[src/rtl/tx_byte_serialiser_if.sv]
// rtl/tx_byte_serialiser_if.sv - byte-source and bit-sink handshake bundle for the serialiser
interface tx_byte_serialiser_if;
  logic [7:0] in_data;
  logic [2:0] in_data_bits;
  logic       in_data_valid;
  logic       in_req;
  logic       bit_data;
  logic       bit_valid;
  logic       bit_is_parity;
  logic       bit_last;
  logic       bit_req;

  modport master (
    output in_data, in_data_bits, in_data_valid, bit_req,
    input  in_req, bit_data, bit_valid, bit_is_parity, bit_last
  );

  modport slave (
    input  in_data, in_data_bits, in_data_valid, bit_req,
    output in_req, bit_data, bit_valid, bit_is_parity, bit_last
  );
endinterface

[src/rtl/tx_byte_serialiser.sv]
// rtl/tx_byte_serialiser.sv - byte to bit serialiser appending an odd-parity bit per byte
module tx_byte_serialiser (
  input  logic                 clk,
  input  logic                 rst_n,
  tx_byte_serialiser_if.slave  bus
);

  localparam logic [1:0] ST_IDLE   = 2'd0;
  localparam logic [1:0] ST_DATA   = 2'd1;
  localparam logic [1:0] ST_PARITY = 2'd2;

  logic [1:0] state_q, state_d;
  logic [7:0] shift_q, shift_d;
  logic [3:0] bits_left_q, bits_left_d;
  logic       parity_q, parity_d;
  logic       in_req_q, in_req_d;

  always_comb begin
    state_d     = state_q;
    shift_d     = shift_q;
    bits_left_d = bits_left_q;
    parity_d    = parity_q;
    in_req_d    = 1'b0;
    case (state_q)
      ST_IDLE: begin
        if (bus.in_data_valid) begin
          shift_d     = bus.in_data;
          bits_left_d = (bus.in_data_bits == 3'd0) ? 4'd8 : {1'b0, bus.in_data_bits};
          parity_d    = 1'b1;
          in_req_d    = 1'b1;
          state_d     = ST_DATA;
        end
      end
      ST_DATA: begin
        if (bus.bit_req) begin
          parity_d    = parity_q ^ shift_q[0];
          shift_d     = {1'b0, shift_q[7:1]};
          bits_left_d = bits_left_q - 4'd1;
          if (bits_left_q == 4'd1) begin
            state_d = ST_PARITY;
          end
        end
      end
      ST_PARITY: begin
        // Follow-on bytes are always whole; the partial width applies to the first byte only.
        if (bus.bit_req) begin
          if (bus.in_data_valid) begin
            shift_d     = bus.in_data;
            bits_left_d = 4'd8;
            parity_d    = 1'b1;
            in_req_d    = 1'b1;
            state_d     = ST_DATA;
          end else begin
            state_d = ST_IDLE;
          end
        end
      end
      default: state_d = ST_IDLE;
    endcase
  end

  always_ff @(posedge clk or negedge rst_n) begin
    if (!rst_n) begin
      state_q     <= ST_IDLE;
      shift_q     <= 8'd0;
      bits_left_q <= 4'd0;
      parity_q    <= 1'b0;
      in_req_q    <= 1'b0;
    end else begin
      state_q     <= state_d;
      shift_q     <= shift_d;
      bits_left_q <= bits_left_d;
      parity_q    <= parity_d;
      in_req_q    <= in_req_d;
    end
  end

  // Outputs decode directly from registered state so the next bit appears on the consuming edge.
  assign bus.in_req        = in_req_q;
  assign bus.bit_valid     = (state_q == ST_DATA) || (state_q == ST_PARITY);
  assign bus.bit_is_parity = (state_q == ST_PARITY);
  assign bus.bit_data      = (state_q == ST_DATA)   ? shift_q[0] :
                             (state_q == ST_PARITY) ? parity_q   : 1'b0;
  assign bus.bit_last      = (state_q == ST_PARITY) && !bus.in_data_valid;

endmodule

[src/flat_wrapper.sv]
// flat-port wrapper written by rule: the top's interface ports become plain ports
module tx_byte_serialiser_flat 
  (clk, rst_n, bus_in_data, bus_in_data_bits, bus_in_data_valid, bus_bit_req, bus_in_req, bus_bit_data, bus_bit_valid, bus_bit_is_parity, bus_bit_last);
  tx_byte_serialiser_if bus_i ();
  input  logic clk;
  input  logic rst_n;
  input wire logic [$bits(bus_i.in_data)-1:0] bus_in_data;
  input wire logic [$bits(bus_i.in_data_bits)-1:0] bus_in_data_bits;
  input wire logic [$bits(bus_i.in_data_valid)-1:0] bus_in_data_valid;
  input wire logic [$bits(bus_i.bit_req)-1:0] bus_bit_req;
  output wire logic [$bits(bus_i.in_req)-1:0] bus_in_req;
  output wire logic [$bits(bus_i.bit_data)-1:0] bus_bit_data;
  output wire logic [$bits(bus_i.bit_valid)-1:0] bus_bit_valid;
  output wire logic [$bits(bus_i.bit_is_parity)-1:0] bus_bit_is_parity;
  output wire logic [$bits(bus_i.bit_last)-1:0] bus_bit_last;
  assign bus_i.in_data = bus_in_data;
  assign bus_i.in_data_bits = bus_in_data_bits;
  assign bus_i.in_data_valid = bus_in_data_valid;
  assign bus_i.bit_req = bus_bit_req;
  assign bus_in_req = bus_i.in_req;
  assign bus_bit_data = bus_i.bit_data;
  assign bus_bit_valid = bus_i.bit_valid;
  assign bus_bit_is_parity = bus_i.bit_is_parity;
  assign bus_bit_last = bus_i.bit_last;
  tx_byte_serialiser u_core (.clk(clk), .rst_n(rst_n), .bus(bus_i));
endmodule
[config.mk]
export PLATFORM = ihp-sg13g2
export DESIGN_NAME = tx_byte_serialiser_flat
export DESIGN_NICKNAME = d
export VERILOG_FILES = /design/src/rtl/tx_byte_serialiser_if.sv /design/src/rtl/tx_byte_serialiser.sv /design/src/flat_wrapper.sv
export SDC_FILE = /design/constraint.sdc
export NUM_CORES = 1
export LEC_CHECK = 0
export BUFFER_PORTS_ARGS = -buffer_cell sg13g2_buf_2
export CAP_MARGIN = 10
export CELL_PAD_IN_SITES_DETAIL_PLACEMENT = 1
export CELL_PAD_IN_SITES_GLOBAL_PLACEMENT = 1
export CORE_MARGIN = 35
export CORE_UTILIZATION = 40
export CTS_CLUSTER_DIAMETER = 200
export CTS_CLUSTER_SIZE = 6
export DETAILED_ROUTE_END_ITERATION = 16
export PLACE_DENSITY_LB_ADDON = 0.1
export SYNTH_ARGS = -nofsm -noshare
export SYNTH_HDL_FRONTEND = slang
export SYNTH_SLANG_ARGS = --single-unit
[constraint.sdc]
create_clock -name clk -period 3 [get_ports clk]
set_clock_uncertainty 0.05 [all_clocks]
set_input_delay 0.15 -clock clk [delete_from_list [all_inputs] [get_ports clk]]
set_output_delay 0.15 -clock clk [all_outputs]
set_load 0.03 [all_outputs]
Yosys cells after proc, flatten, opt, wreduce, memory -nomap -nowiden:

Cells that the tools add are included.

* register bits: 16
* input port bits: 15
* output and inout port bits: 5

* add/subtract/negate cells: 1
* equality and inequality tests: 8
* muxes and demuxes: 25
* bitwise logic cells: 1
* reduce and logical (&&, ||, !) cells: 9

Operators by type and width (count)
* two-way mux 8 bit: 3
* case mux 8 bit (3 select lines): 1
* two-way mux 4 bit: 5
* case mux 4 bit (3 select lines): 1
* two-way mux 1 bit: 8
* two-way mux 2 bit: 4
* != test 2 bit (second input constant): 4
* case mux 2 bit (3 select lines): 1
* AND reduction 5 bit: 1
* equality test 4 x 1 -> 1 bit (second input constant): 1
* AND reduction 4 bit: 1
* subtractor 4 x 1 -> 4 bit (second input constant): 1
* logical NOT 3 bit: 1
* case mux 1 bit (3 select lines): 1
* AND reduction 3 bit: 1
* nonzero test 3 bit: 1
* equality test 2 x 1 -> 1 bit (second input constant): 1
* equality test 2 bit (second input constant): 1
* logical NOT 2 bit: 1
* != test 2 x 1 -> 1 bit (second input constant): 1
* case mux 1 bit (2 select lines): 1
* logical AND 1 bit: 1
* logical NOT 1 bit: 1
* logical OR 1 bit: 1
* XOR 1 bit: 1

Longest topological paths before layout:

Gate-level depths: netlist of run 1.

* depth after elaboration: 4
* gate-level depth with buffers: 6

Least setup slack after synthesis of run 1:

OpenSTA, ideal clock, no wires.

* kind: reg-to-output
* start: register u_core.state_q[1]
* end: output bus_bit_last
* arrival: 0.910 ns
* required time: 2.800 ns
* slack: 1.890 ns
* cell stages (with the launch flop): 3
* cells stage by stage: dfrbpq_1 nor2b_1 nor2b_1

* cells in the longest elaborated chain, start to end: 2

Ends and longest elaborated chain
* from (decl): line tx_byte_serialiser.sv:12 `logic [1:0] state_q, state_d;`
* from (signal assigned): line tx_byte_serialiser.sv:70 `state_q <= state_d;`
* equality test 2 bit
* named net bus_bit_is_parity: line flat_wrapper.sv:14 `output wire logic [$bits(bus_i.bit_is_parity)-1:0] bus_bit_is_parity;`
* logical AND 1 bit: line tx_byte_serialiser.sv:84 `assign bus.bit_last = (state_q == ST_PARITY) && !bus.in_data_valid;`
* to (decl): line flat_wrapper.sv:15 `output wire logic [$bits(bus_i.bit_last)-1:0] bus_bit_last;`

The timed path passes the listed nets, and every way through them passes these cells.

Worst setup path after layout of run 1:

* start: register u_core.state_q[1]
* end: register u_core.shift_q[1]

* cells in the longest elaborated chain, start to end: 3
* elaborated cells between the ends (all ways): 8
* classes of those cells: 4 x eq/ne; 1 x mux; 3 x reduce/logical

Ends and longest elaborated chain
* equality test 2 x 1 -> 1 bit, or another cell as far along: line tx_byte_serialiser.sv:24 `case (state_q)`
* != test 2 bit (no source line) / nonzero test 3 bit (equally long branches)
* AND reduction 3 bit (no source line)
* to (signal assigned): line tx_byte_serialiser.sv:71 `shift_q <= shift_d;`
* to (decl): line tx_byte_serialiser.sv:13 `logic [7:0] shift_q, shift_d;`

Several ways; a longest one is shown, not always the timed one.
A chain may end at the register's enable or synchronous reset.

==> results of run 1 <==
## metrics by stage
step                std cells  worst slack [ns]  cell area (um^2)  hold slack (ns)  power [mW]
floorplan                  83              1.89              1560            0.197       0.703
global placement          103              1.78              1720            0.229       0.762
detailed placement        103              1.75              1720            0.237       0.765
CTS                       108              1.73              1770           0.0896       0.847
global route              108              1.66              1770           0.0786       0.888
finish                    108              1.73              1770           0.0945       0.839
## where the power goes
group	internal, mW	switching [mW]
Sequential	0.417	0.0458
Clock	0.0329	0.0474
Combinational	0.158	0.139
Total	0.607	0.232
## final cells by class
| class | instances | area, um^2 |
|---|---|---|
| inverter | 4 | 21.8 |
| timing repair buffer | 23 | 201 |
| sequential | 16 | 784 |
| multi-input combinational | 60 | 713 |
| fill | 238 | 1770 |
| clock buffer | 5 | 45.4 |
## kinds of logic after synthesis
logic type                count (synthesis)
buffers and inverters                     7
and+or+nand+nor                          28
xor gates and xnor gates                  1
DFF                                      16
AOI/OAI and AO/OA                        15
muxes                                    16
## flip-flops by register name, summed over array words and instances, names as in the netlist
| signal | flops |
|---|---|
| u_core.bus.in_req | 1 |
| u_core.parity_q | 1 |
| u_core.state_q | 2 |
| u_core.bits_left_q | 4 |
| u_core.shift_q | 8 |
## worst paths after layout
kind	depth (start not counted)	slack, ns	end
hold / removal	1	0.09	u_core.shift_q[0]
setup reg to reg	4	1.73	u_core.shift_q[1]
hold reg to reg	2	0.25	u_core.shift_q[7]
setup / recovery	4	1.73	u_core.shift_q[1]
min in group clk	3	0.10	u_core.shift_q[7]
max in group asynchronous	2	2.51	u_core.shift_q[1]
## worst reg2reg max path, stage by stage, from the launching register on
cell      delay [ns]
dfrbpq_1        0.27
nor2b_2         0.10
a22oi_1         0.26
buf_1           0.27
mux2_1          0.21
## cells in the mapped netlist
cell / number / area, um^2
a221oi_1: 1 / 14.5
nand2b_2: 1 / 14.5
nor2b_1: 3 / 27.2
nand2_1: 6 / 43.5
buf_2: 2 / 18.1
nor2b_2: 1 / 12.7
nor3_1: 2 / 18.1
nor2_1: 5 / 36.3
a21o_1: 2 / 25.4
nand3b_1: 1 / 12.7
inv_1: 4 / 21.8
and4_1: 1 / 14.5
dfrbpq_1: 16 / 784
nor4_1: 1 / 10.9
a21oi_1: 4 / 36.3
xor2_1: 1 / 14.5
mux2_1: 16 / 290
nand3_1: 2 / 18.1
nand2b_1: 5 / 45.4
o21ai_1: 5 / 45.4
a22oi_1: 3 / 32.5
buf_8: 1 / 23.6
## routing by layer
metal / vias up / part of all wire (%)
Metal4: 0 / 0.50
Metal1: 356 / -
Metal2: 305 / 51
Metal3: 4 / 49
Metal5: - / 0
==> run metrics, run 1 <==
total wire length 3170 um; Top delay family on crit path flip-flops; wl on Metal2 1610 um; Worst-Skew Late Latency between 0.15 and 0.2 ns; initial antenna violation count 0; vias per cell 6.16; Yosys cell types 22; Syn Nets 98; multiplexer area fraction after synthesis 18.6%; share of layout cells above drive strength 1 24.1%; DR pass1 iterations 3; core area ~0.0035 mm^2; Residual DRC 0; total number of vias 665; slowest cell on the critical path dfrbpq_1; Simple-Gate Fraction of Synth Area 16.3%; Hold Violations, Final 0; worst setup path start u_core.state_q[1]; die height 132 um; die footprint around 0.018 mm^2; Ys Warns 1; Top Usage Layer GRT Metal2; critical path class register to register; CP max FO 8; DRT iter0 DRCs 26; Layout area overhead 13.1%; Setup crit start kind register; cell area after synthesis 0.00156 mm^2; Tapcell Cnt 0; Synth Register Bits 16; largest net degree at the start of global routing 9; Cell Rows 15; combinational family with the most area after synthesis multiplexers; Final GP Congestion 0.487; post-synthesis compound-gate area fraction around a tenth; GRT Total Usage ~2.6%; worst path cell trace nor2b_2 > a22oi_1 > buf_1 > mux2_1; Remaining Overflow, GRT 0; most frequent cells in the layout buf_2 (24), mux2_1 (16), dfrbpq_1 (16), nand2_1 (6); antenna viol nets, final 0; Seq/Total Area, Yosys ~50%; WL Metal4 16 um; first-pass GRT wire length 4800 um; post-cts sizing count 0; Avg WL per Cell between 20 and 30 um; vias in the first global route 767; unrepaired setup endpoints after global routing no; GR Util Metal3 about 4.6%; Crit Reg-Reg Startpoint u_core.state_q[1]; IO Pins 20; worst path bufs/invs 1; period utilization 42.2%; Metal3 wire length 1540 um; CP Capture Type register; Post-DP HPWL 2540 um; leakage 111 nW; Initial Util between 40% and 50%; final net count 125; # setup viols final 0; min cycle time layout 1.27 ns; Tightest Hold Check Type primary input to async pin; clk sink count 16; CTS tree built; relative slew slack slightly below 90%; H-tree Lvls 2; xor and xnor area share after synthesis less than 1%; routing usage on Metal2 5.92%; CP arrival approximately 1.3 ns; power per cell area 475 mW/mm^2; Max Freq 789 MHz; measured slew at the worst slew-check pin 0.287 ns; Util after Layout 49.9%; Total Neg Setup Slack 0 ns; Worst Path Required around 3.0 ns; Die W 132 um; max-cap violations 0; GR Util Metal4 0%; most common cell after layout, fill and taps aside buf_2; Root Driver buf_2; outcome finished, final reports clean; Post-CTS Setup Inserts 0; VDD IR max 0.00270 V; TritonCTS Buffers 5; # diodes 0; Worst-path clk slew approximately 0.050 ns; # hold bufs at CTS 0; Worst path max stage delay 0.27 ns; CTS Buffer Depth 2; Cells after Synth 83; mean area per synthesized cell around 19 um^2; Final Max Tran Viols 0; port bufs 19; max-fanout violation count 0
No activity file was read; power rests on OpenSTA's default activity.
==> inputs of run 2 (changes only) <==
==> constraint.sdc (replaced) <==
create_clock -name clk -period 1.2 [get_ports clk]
set_clock_uncertainty 0.05 [all_clocks]
set_input_delay 0.06 -clock clk [delete_from_list [all_inputs] [get_ports clk]]
set_output_delay 0.06 -clock clk [all_outputs]
set_load 0.03 [all_outputs]
==> run 2 against run 1 <==
- power rose to 2.5 times the previous value
- worst setup slack worse by 1.6 ns
- sequential power rose to 2.5 times the previous value
- first-iteration DRC count down 12%
- sequential cell count unchanged
- cell count up 3.7%
- routed wire length about the same
- register-to-register slack worse by 1.6 ns
- clock power up 140%
- largest power group unchanged
- critical path type is now register to output port
- core utilization up 1.1 points
- die area unchanged
- clock-buffer cell count unchanged
==> run metrics, run 2 (synthesis results as in run 1) <==
worst path bufs/invs 2 (+1); Final GP Congestion 0.484 (-0.62%); Initial Util 44.1% (unchanged); Tapcell Cnt 0 (unchanged); Cell Rows 15 (unchanged); Most flops, register u_core.shift_q; initial antenna violation count 0 (unchanged); Max Freq between 900 and 1000 MHz; clk sink count 16 (unchanged); Worst path max stage delay 0.27 ns (about the same); Total Neg Setup Slack 0 ns (unchanged); TritonCTS Buffers 5 (unchanged); Residual DRC 0 (unchanged); outcome finished, final reports clean; min cycle time layout roughly 1.1 ns; max reg flops 8 (unchanged); Fin Hold WS 0.00330 ns (-0.0912 ns); final net count 129 (+3.2%); die footprint 0.0175 mm^2 (unchanged); Setup Slack @ Placement 0.126 ns (-1.62 ns); VDD IR max 0.00502 V (+86%); # setup viols final 0 (unchanged); Post-DP HPWL 2600 um (+2.5%); critical path class register to output port; Final Max Tran Viols 0 (unchanged); Tightest Hold Check Type primary input to register; IO Pins 20 (unchanged); wl on Metal2 1660 um (+3.0%); largest net degree at the start of global routing 9 (unchanged); # diodes 0 (unchanged); setup ws final 0.0967 ns (-1.64 ns); slowest cell on the critical path dfrbpq_1; total power 2.11 mW (+150%); WL Metal4 0 um (-100%); most frequent cells in the layout buf_2 (25), mux2_1 (16), dfrbpq_1 (16), nand2_1 (6), buf_1 (6); Hold Violations, Final 0 (unchanged); CP max FO 8 (unchanged); measured slew at the worst slew-check pin 0.239 ns (-0.0482 ns); Worst-path clk slew 0.05 ns (about the same); Metal3 wire length 1510 um (-2.2%); CP Capture Type output port; total wire length 3170 um (about the same); max-cap violations 0 (unchanged); core area 0.00354 mm^2 (unchanged); max-fanout violation count 0 (unchanged); Die W 132 um (unchanged); unrepaired setup endpoints after global routing no; Root Driver buf_2; most common cell after layout, fill and taps aside buf_2; Avg WL per Cell 28.3 um (-3.7%); DRT iter0 DRCs 23 (-12%); leakage 108 nW (-2.8%); share of layout cells above drive strength 1 24.1% (+0.033 points); CTS Buffer Depth 2 (unchanged); relative slew slack 90.5% (+1.9 points); die height 132 um (unchanged); period utilization roughly nine tenths; uppermost layer routed Metal3; Top delay family on crit path flip-flops; post-cts sizing count 0 (unchanged); Worst Path Required 1.09 ns (-1.93 ns); H-tree Lvls 2 (unchanged); total number of vias 672 (+1.1%); vias per cell 6.00 (-2.6%); antenna viol nets, final 0 (unchanged); Remaining Overflow, GRT 0 (unchanged); power per cell area 1170 mW/mm^2 (+150%); CP arrival 0.99 ns (-0.30 ns); GRT Total Usage 2.54% (-0.062 points); Worst-Skew Late Latency 0.17 ns (-0.02 ns); port bufs 19 (unchanged); worst path cell trace nor2b_1 > a22oi_1 > inv_1 > buf_2; first-pass GRT wire length 4800 um (-0.15%); DR pass1 iterations 3 (unchanged); Setup crit start kind register; biggest regs u_core.shift_q (8), u_core.bits_left_q (4), u_core.state_q (2); CTS tree built; vias in the first global route 759 (-1.0%); Layout area overhead 15.7%
[run 2: cell types whose count changed in the layout (fill, tap and decap cells not counted)]
cell	delta
buf_1	+2
buf_2	+1
dlygate4sd3_1	+1
[run 2: stage by stage]
stage | std cells | util, % | instance area, um^2
finish | 112 | 51.0 | 1810
detailed placement | 106 | 49.3 | 1740
floorplan | 83 | - | 1560
CTS | 112 | 51.0 | 1810
global route | 112 | 51.0 | 1810
global placement | 106 | 49.3 | 1740
[run 2: metal layers]
| metal | GRT usage [%] | vias to the layer above |
|---|---|---|
| Metal1 | - | 362 |
| Metal4 | 0 | 0 |
| Metal2 | 5.59 | 310 |
| Metal5 | 0 | - |
| Metal3 | 4.65 | 0 |
[run 2: worst min-delay path, stage by stage]
cell and delay, ns:
buf_2 0.06, nand2_1 0.03, o21ai_1 0.05
[run 2: power breakdown]
part | total (mW) | switching (mW) | internal [mW]
Clock | 0.191 | 0.108 | 0.0823
Combinational | 0.756 | 0.345 | 0.412
Sequential | 1.16 | 0.120 | 1.04
[run 2: final cells by class]
cell class	instances	area, um^2
fill	240	1730
sequential	16	784
multi-input combinational	60	713
timing repair buffer	27	241
clock buffer	5	45.4
inverter	4	21.8
[run 2: final timing paths]
path	start	slack (ns)	cells past startpoint	to
worst max register to register	u_core.state_q[1]	0.12	4	u_core.shift_q[1]
worst max-delay path	u_core.state_q[1]	0.1	4	bus_bit_data
max in group asynchronous	rst_n	0.43	3	u_core.bits_left_q[0]
worst min-delay path	bus_in_data[7]	0.003	3	u_core.shift_q[7]
min in group asynchronous	rst_n	0.37	2	u_core.state_q[1]
worst min register to register	u_core.shift_q[7]	0.24	2	u_core.shift_q[7]
[run 2: timing repair]
action / CTS / global route
hold buffers: 1 / 0
setup buffers: 0 / 0
endpoints found under the hold margin: 1 / 0
==> inputs of run 3 (changes only) <==
--- a/config.mk
+++ b/config.mk
@@ -5,6 +5,7 @@
 export SDC_FILE = /design/constraint.sdc
 export NUM_CORES = 1
 export LEC_CHECK = 0
+export ABC_AREA = 1
 export BUFFER_PORTS_ARGS = -buffer_cell sg13g2_buf_2
 export CAP_MARGIN = 10
 export CELL_PAD_IN_SITES_DETAIL_PLACEMENT = 1
@@ -15,6 +16,7 @@
 export CTS_CLUSTER_SIZE = 6
 export DETAILED_ROUTE_END_ITERATION = 16
 export PLACE_DENSITY_LB_ADDON = 0.1
+export SKIP_CTS_REPAIR_TIMING = 1
 export SYNTH_ARGS = -nofsm -noshare
 export SYNTH_HDL_FRONTEND = slang
 export SYNTH_SLANG_ARGS = --single-unit
==> run 3 against run 2 <==
- worst setup slack improved by 0.057 ns
- combinational power increased by 11%
- die area grew 2.0%
- sequential share of layout area fell by 1.1 points
- highest routed layer is now Metal4
==> run metrics, run 3 <==
outcome finished, final reports clean; Most flops, register u_core.shift_q; Synth top cells by count nand2_1 (40), o21ai_1 (20), dfrbpq_1 (16); core area 0.00383 mm^2 (+8.3%); Ys Warns 1 (unchanged); Worst path max stage delay 0.23 ns (-0.04 ns); antenna viol nets, final 0 (unchanged); Clock Power Share 8.9% (about the same); initial antenna violation count 0 (unchanged); total power 2.19 mW (+3.7%); Cells after Synth 121 (+46%); Root Driver buf_2; min cycle time layout 1.05 ns (-0.0570 ns); Layout area overhead 13.8%; largest net degree at the start of global routing 9 (unchanged); Final Max Tran Viols 0 (unchanged); most frequent cells in the layout nand2_1 (40), buf_2 (24), o21ai_1 (20), dfrbpq_1 (16), inv_1 (13); top cell type's share of synthesized area 48.2% (-2.1 points); Cell Int Power 1.44 mW (-6.4%); Total Neg Setup Slack 0 ns (unchanged); biggest regs u_core.shift_q (8), u_core.bits_left_q (4), u_core.state_q (2); share of layout cells above drive strength 1 20.0% (-4.1 points); power per cell area 1180 mW/mm^2 (+1.0%); final net count 167 (+29%); CP max FO 5 (-3); Initial Util 42.5% (-1.6 points); DR pass1 iterations 4 (+1); first-pass GRT wire length 5490 um (+14%); DRT iter0 DRCs 45 (+96%); measured slew at the worst slew-check pin 0.222 ns (-0.0167 ns); total number of vias 814 (+21%); Hold Violations, Final 0 (unchanged); max-cap violations 0 (unchanged); vias in the first global route 881 (+16%); Setup Slack @ Placement 0.189 ns (+0.0638 ns); CTS tree built; TritonCTS Buffers 5 (unchanged); worst path bufs/invs 3 (+1); max-fanout violation count 0 (unchanged); critical path class register to output port; VDD IR max 0.0102 V (+100%); die footprint 0.0179 mm^2 (+2.0%); cell area after synthesis 0.00163 mm^2 (+4.3%); max reg flops 8 (unchanged); Worst Path Required 1.09 ns (about the same); Sw Ratio 34.2% (+7.1 points); Tapcell Cnt 0 (unchanged); WL Metal4 9 um (+9 um); relative slew slack 91.1% (+0.67 points); Crit Reg-Reg Startpoint u_core.state_q[1]; hold depth 3 (unchanged); Worst R2R End u_core.shift_q[4]; leakage 113 nW (+5.4%); total wire length 3410 um (+7.4%); Inst Count DP 145 (+37%); CP Capture Type output port; Worst R2R Setup Slack 0.18 ns (+0.06 ns); Syn Nets 136 (+39%); Yosys cell types 15 (-32%); unrepaired setup endpoints after global routing no; Worst-Skew Late Latency 0.18 ns (about the same); Remaining Overflow, GRT 0 (unchanged); Top delay family on crit path buffers and inverters; wl on Metal2 1840 um (+11%); Post-DP HPWL 2880 um (+11%); mean area per synthesized cell 13.5 um^2 (-28%); HP Start bus_in_data[7]; CP arrival 0.94 ns (-0.05 ns); top_reg_cell synth dfrbpq_1; Seq/Total Area, Yosys 48.2% (-2.1 points); Final GP Congestion 0.473 (-2.3%); logic gate share of total power 38.4% (+2.5 points); clk sink count 16 (unchanged); cell taking the most area after synthesis dfrbpq_1; most common cell after layout, fill and taps aside nand2_1; setup ws final 0.154 ns (+0.0570 ns); Synth Register Bits 16 (unchanged); Residual DRC 0 (unchanged); GRT Total Usage 2.78% (+0.24 points); Setup crit start kind register; die height 134 um (+1.0%); Cell Rows 16 (+1); Die W 134 um (+1.0%); Avg WL per Cell 22.7 um (-20%); placed inst area 0.00181 mm^2 (+3.6%); Tightest Hold Check Type primary input to register; # diodes 0 (unchanged); Worst-path clk slew 0.05 ns (about the same); Post-Layout Cell Count 150 (+34%); Seq pwr share 52.7% (-2.4 points); Synth area leaders dfrbpq_1 (48%), nand2_1 (18%), o21ai_1 (11%); R2R depth 6 (+2); Metal3 wire length 1550 um (+2.7%); post-route cell area 0.00185 mm^2 (+2.6%); Max Freq 956 MHz (+5.5%); port bufs 19 (unchanged); H-tree Lvls 2 (unchanged); most numerous cell in the Yosys netlist nand2_1; IO Pins 20 (unchanged); slowest cell on the critical path dfrbpq_1; # setup viols final 0 (unchanged); worst path cell trace inv_2 > nor2_2 > buf_1 > nand2_1 > o21ai_1 > buf_2; period utilization 87.2% (-4.8 points); vias per cell 5.43 (-9.6%); CTS Buffer Depth 2 (unchanged); worst hold endpoint u_core.shift_q[7]; Sw Pwr 0.748 mW (+31%)
[run 3: cell count changes after synthesis, sizes merged, moves of 3 or more]
cell / previous run / this run
mux2: 16 / 0
inv: 4 / 15
nand2: 6 / 43
nor2: 5 / 10
a22oi: 3 / 0
nor2b: 4 / 1
o21ai: 5 / 20
[run 3: metal layers]
layer / track usage (%) / up-vias / part of all wire (%)
Metal5: 0 / - / 0
Metal2: 6.94 / 363 / 54
Metal1: - / 449 / -
Metal4: 0 / 0 / 0.26
Metal3: 4.43 / 2 / 46
[run 3: cells by family (layout without fill, tap and decap cells)]
logic type,Yosys count,in the layout,synth area share (%)
and+or+nand+nor,64,64,30.8
AOI/OAI and AO/OA,22,22,12.3
DFF,16,16,48.2
buffers and inverters,19,48,8.81
[run 3: area by class of cell]
| cell class | instances | area [um^2] |
|---|---|---|
| fillers | 303 | 1980 |
| flip-flops and latches | 16 | 784 |
| multi-input cells | 86 | 700 |
| repair buffers | 28 | 238 |
| inverters | 15 | 85.3 |
| clock buffers | 5 | 45.4 |
[run 3: how the worst max path moves through the flow]
stage / slack [ns] / to / start / cells past startpoint
2_1_floorplan: 0.29 / u_core.bits_left_q[1] / u_core.state_q[1] / 7
3_3_place_gp: 0.22 / u_core.shift_q[2] / u_core.state_q[1] / 6
3_5_place_dp: 0.19 / u_core.shift_q[4] / u_core.state_q[1] / 6
4_1_cts: 0.14 / bus_bit_data / u_core.state_q[0] / 6
5_1_grt: 0.03 / u_core.shift_q[4] / u_core.state_q[1] / 6
6_report: 0.15 / bus_bit_data / u_core.state_q[0] / 6
[run 3: worst reg2reg max path: stages (launching register included)]
cell and delay (ns):
dfrbpq_1 0.21, inv_2 0.05, nand2_1 0.17, buf_1 0.18, o21ai_1 0.12, nand2_1 0.07, o21ai_1 0.04
[run 3: power groups by stage]
stage                     Sequential, mW  Combinational [mW]  Clock (mW)
after detailed placement            1.16               0.858           0
final                               1.15               0.840       0.194
after global placement              1.15               0.836           0
after CTS                           1.15               0.864       0.204
after global routing                1.17               0.966       0.225
after floorplan                     1.15               0.646           0
[run 3: stage by stage]
step	utilization, %	hold WS, ns
2_1_floorplan	-	0.107
3_3_place_gp	47.2	0.187
3_5_place_dp	47.2	0.203
4_1_cts	48.3	-0.000671
5_1_grt	48.3	0.00282
6_report	48.3	0.00636
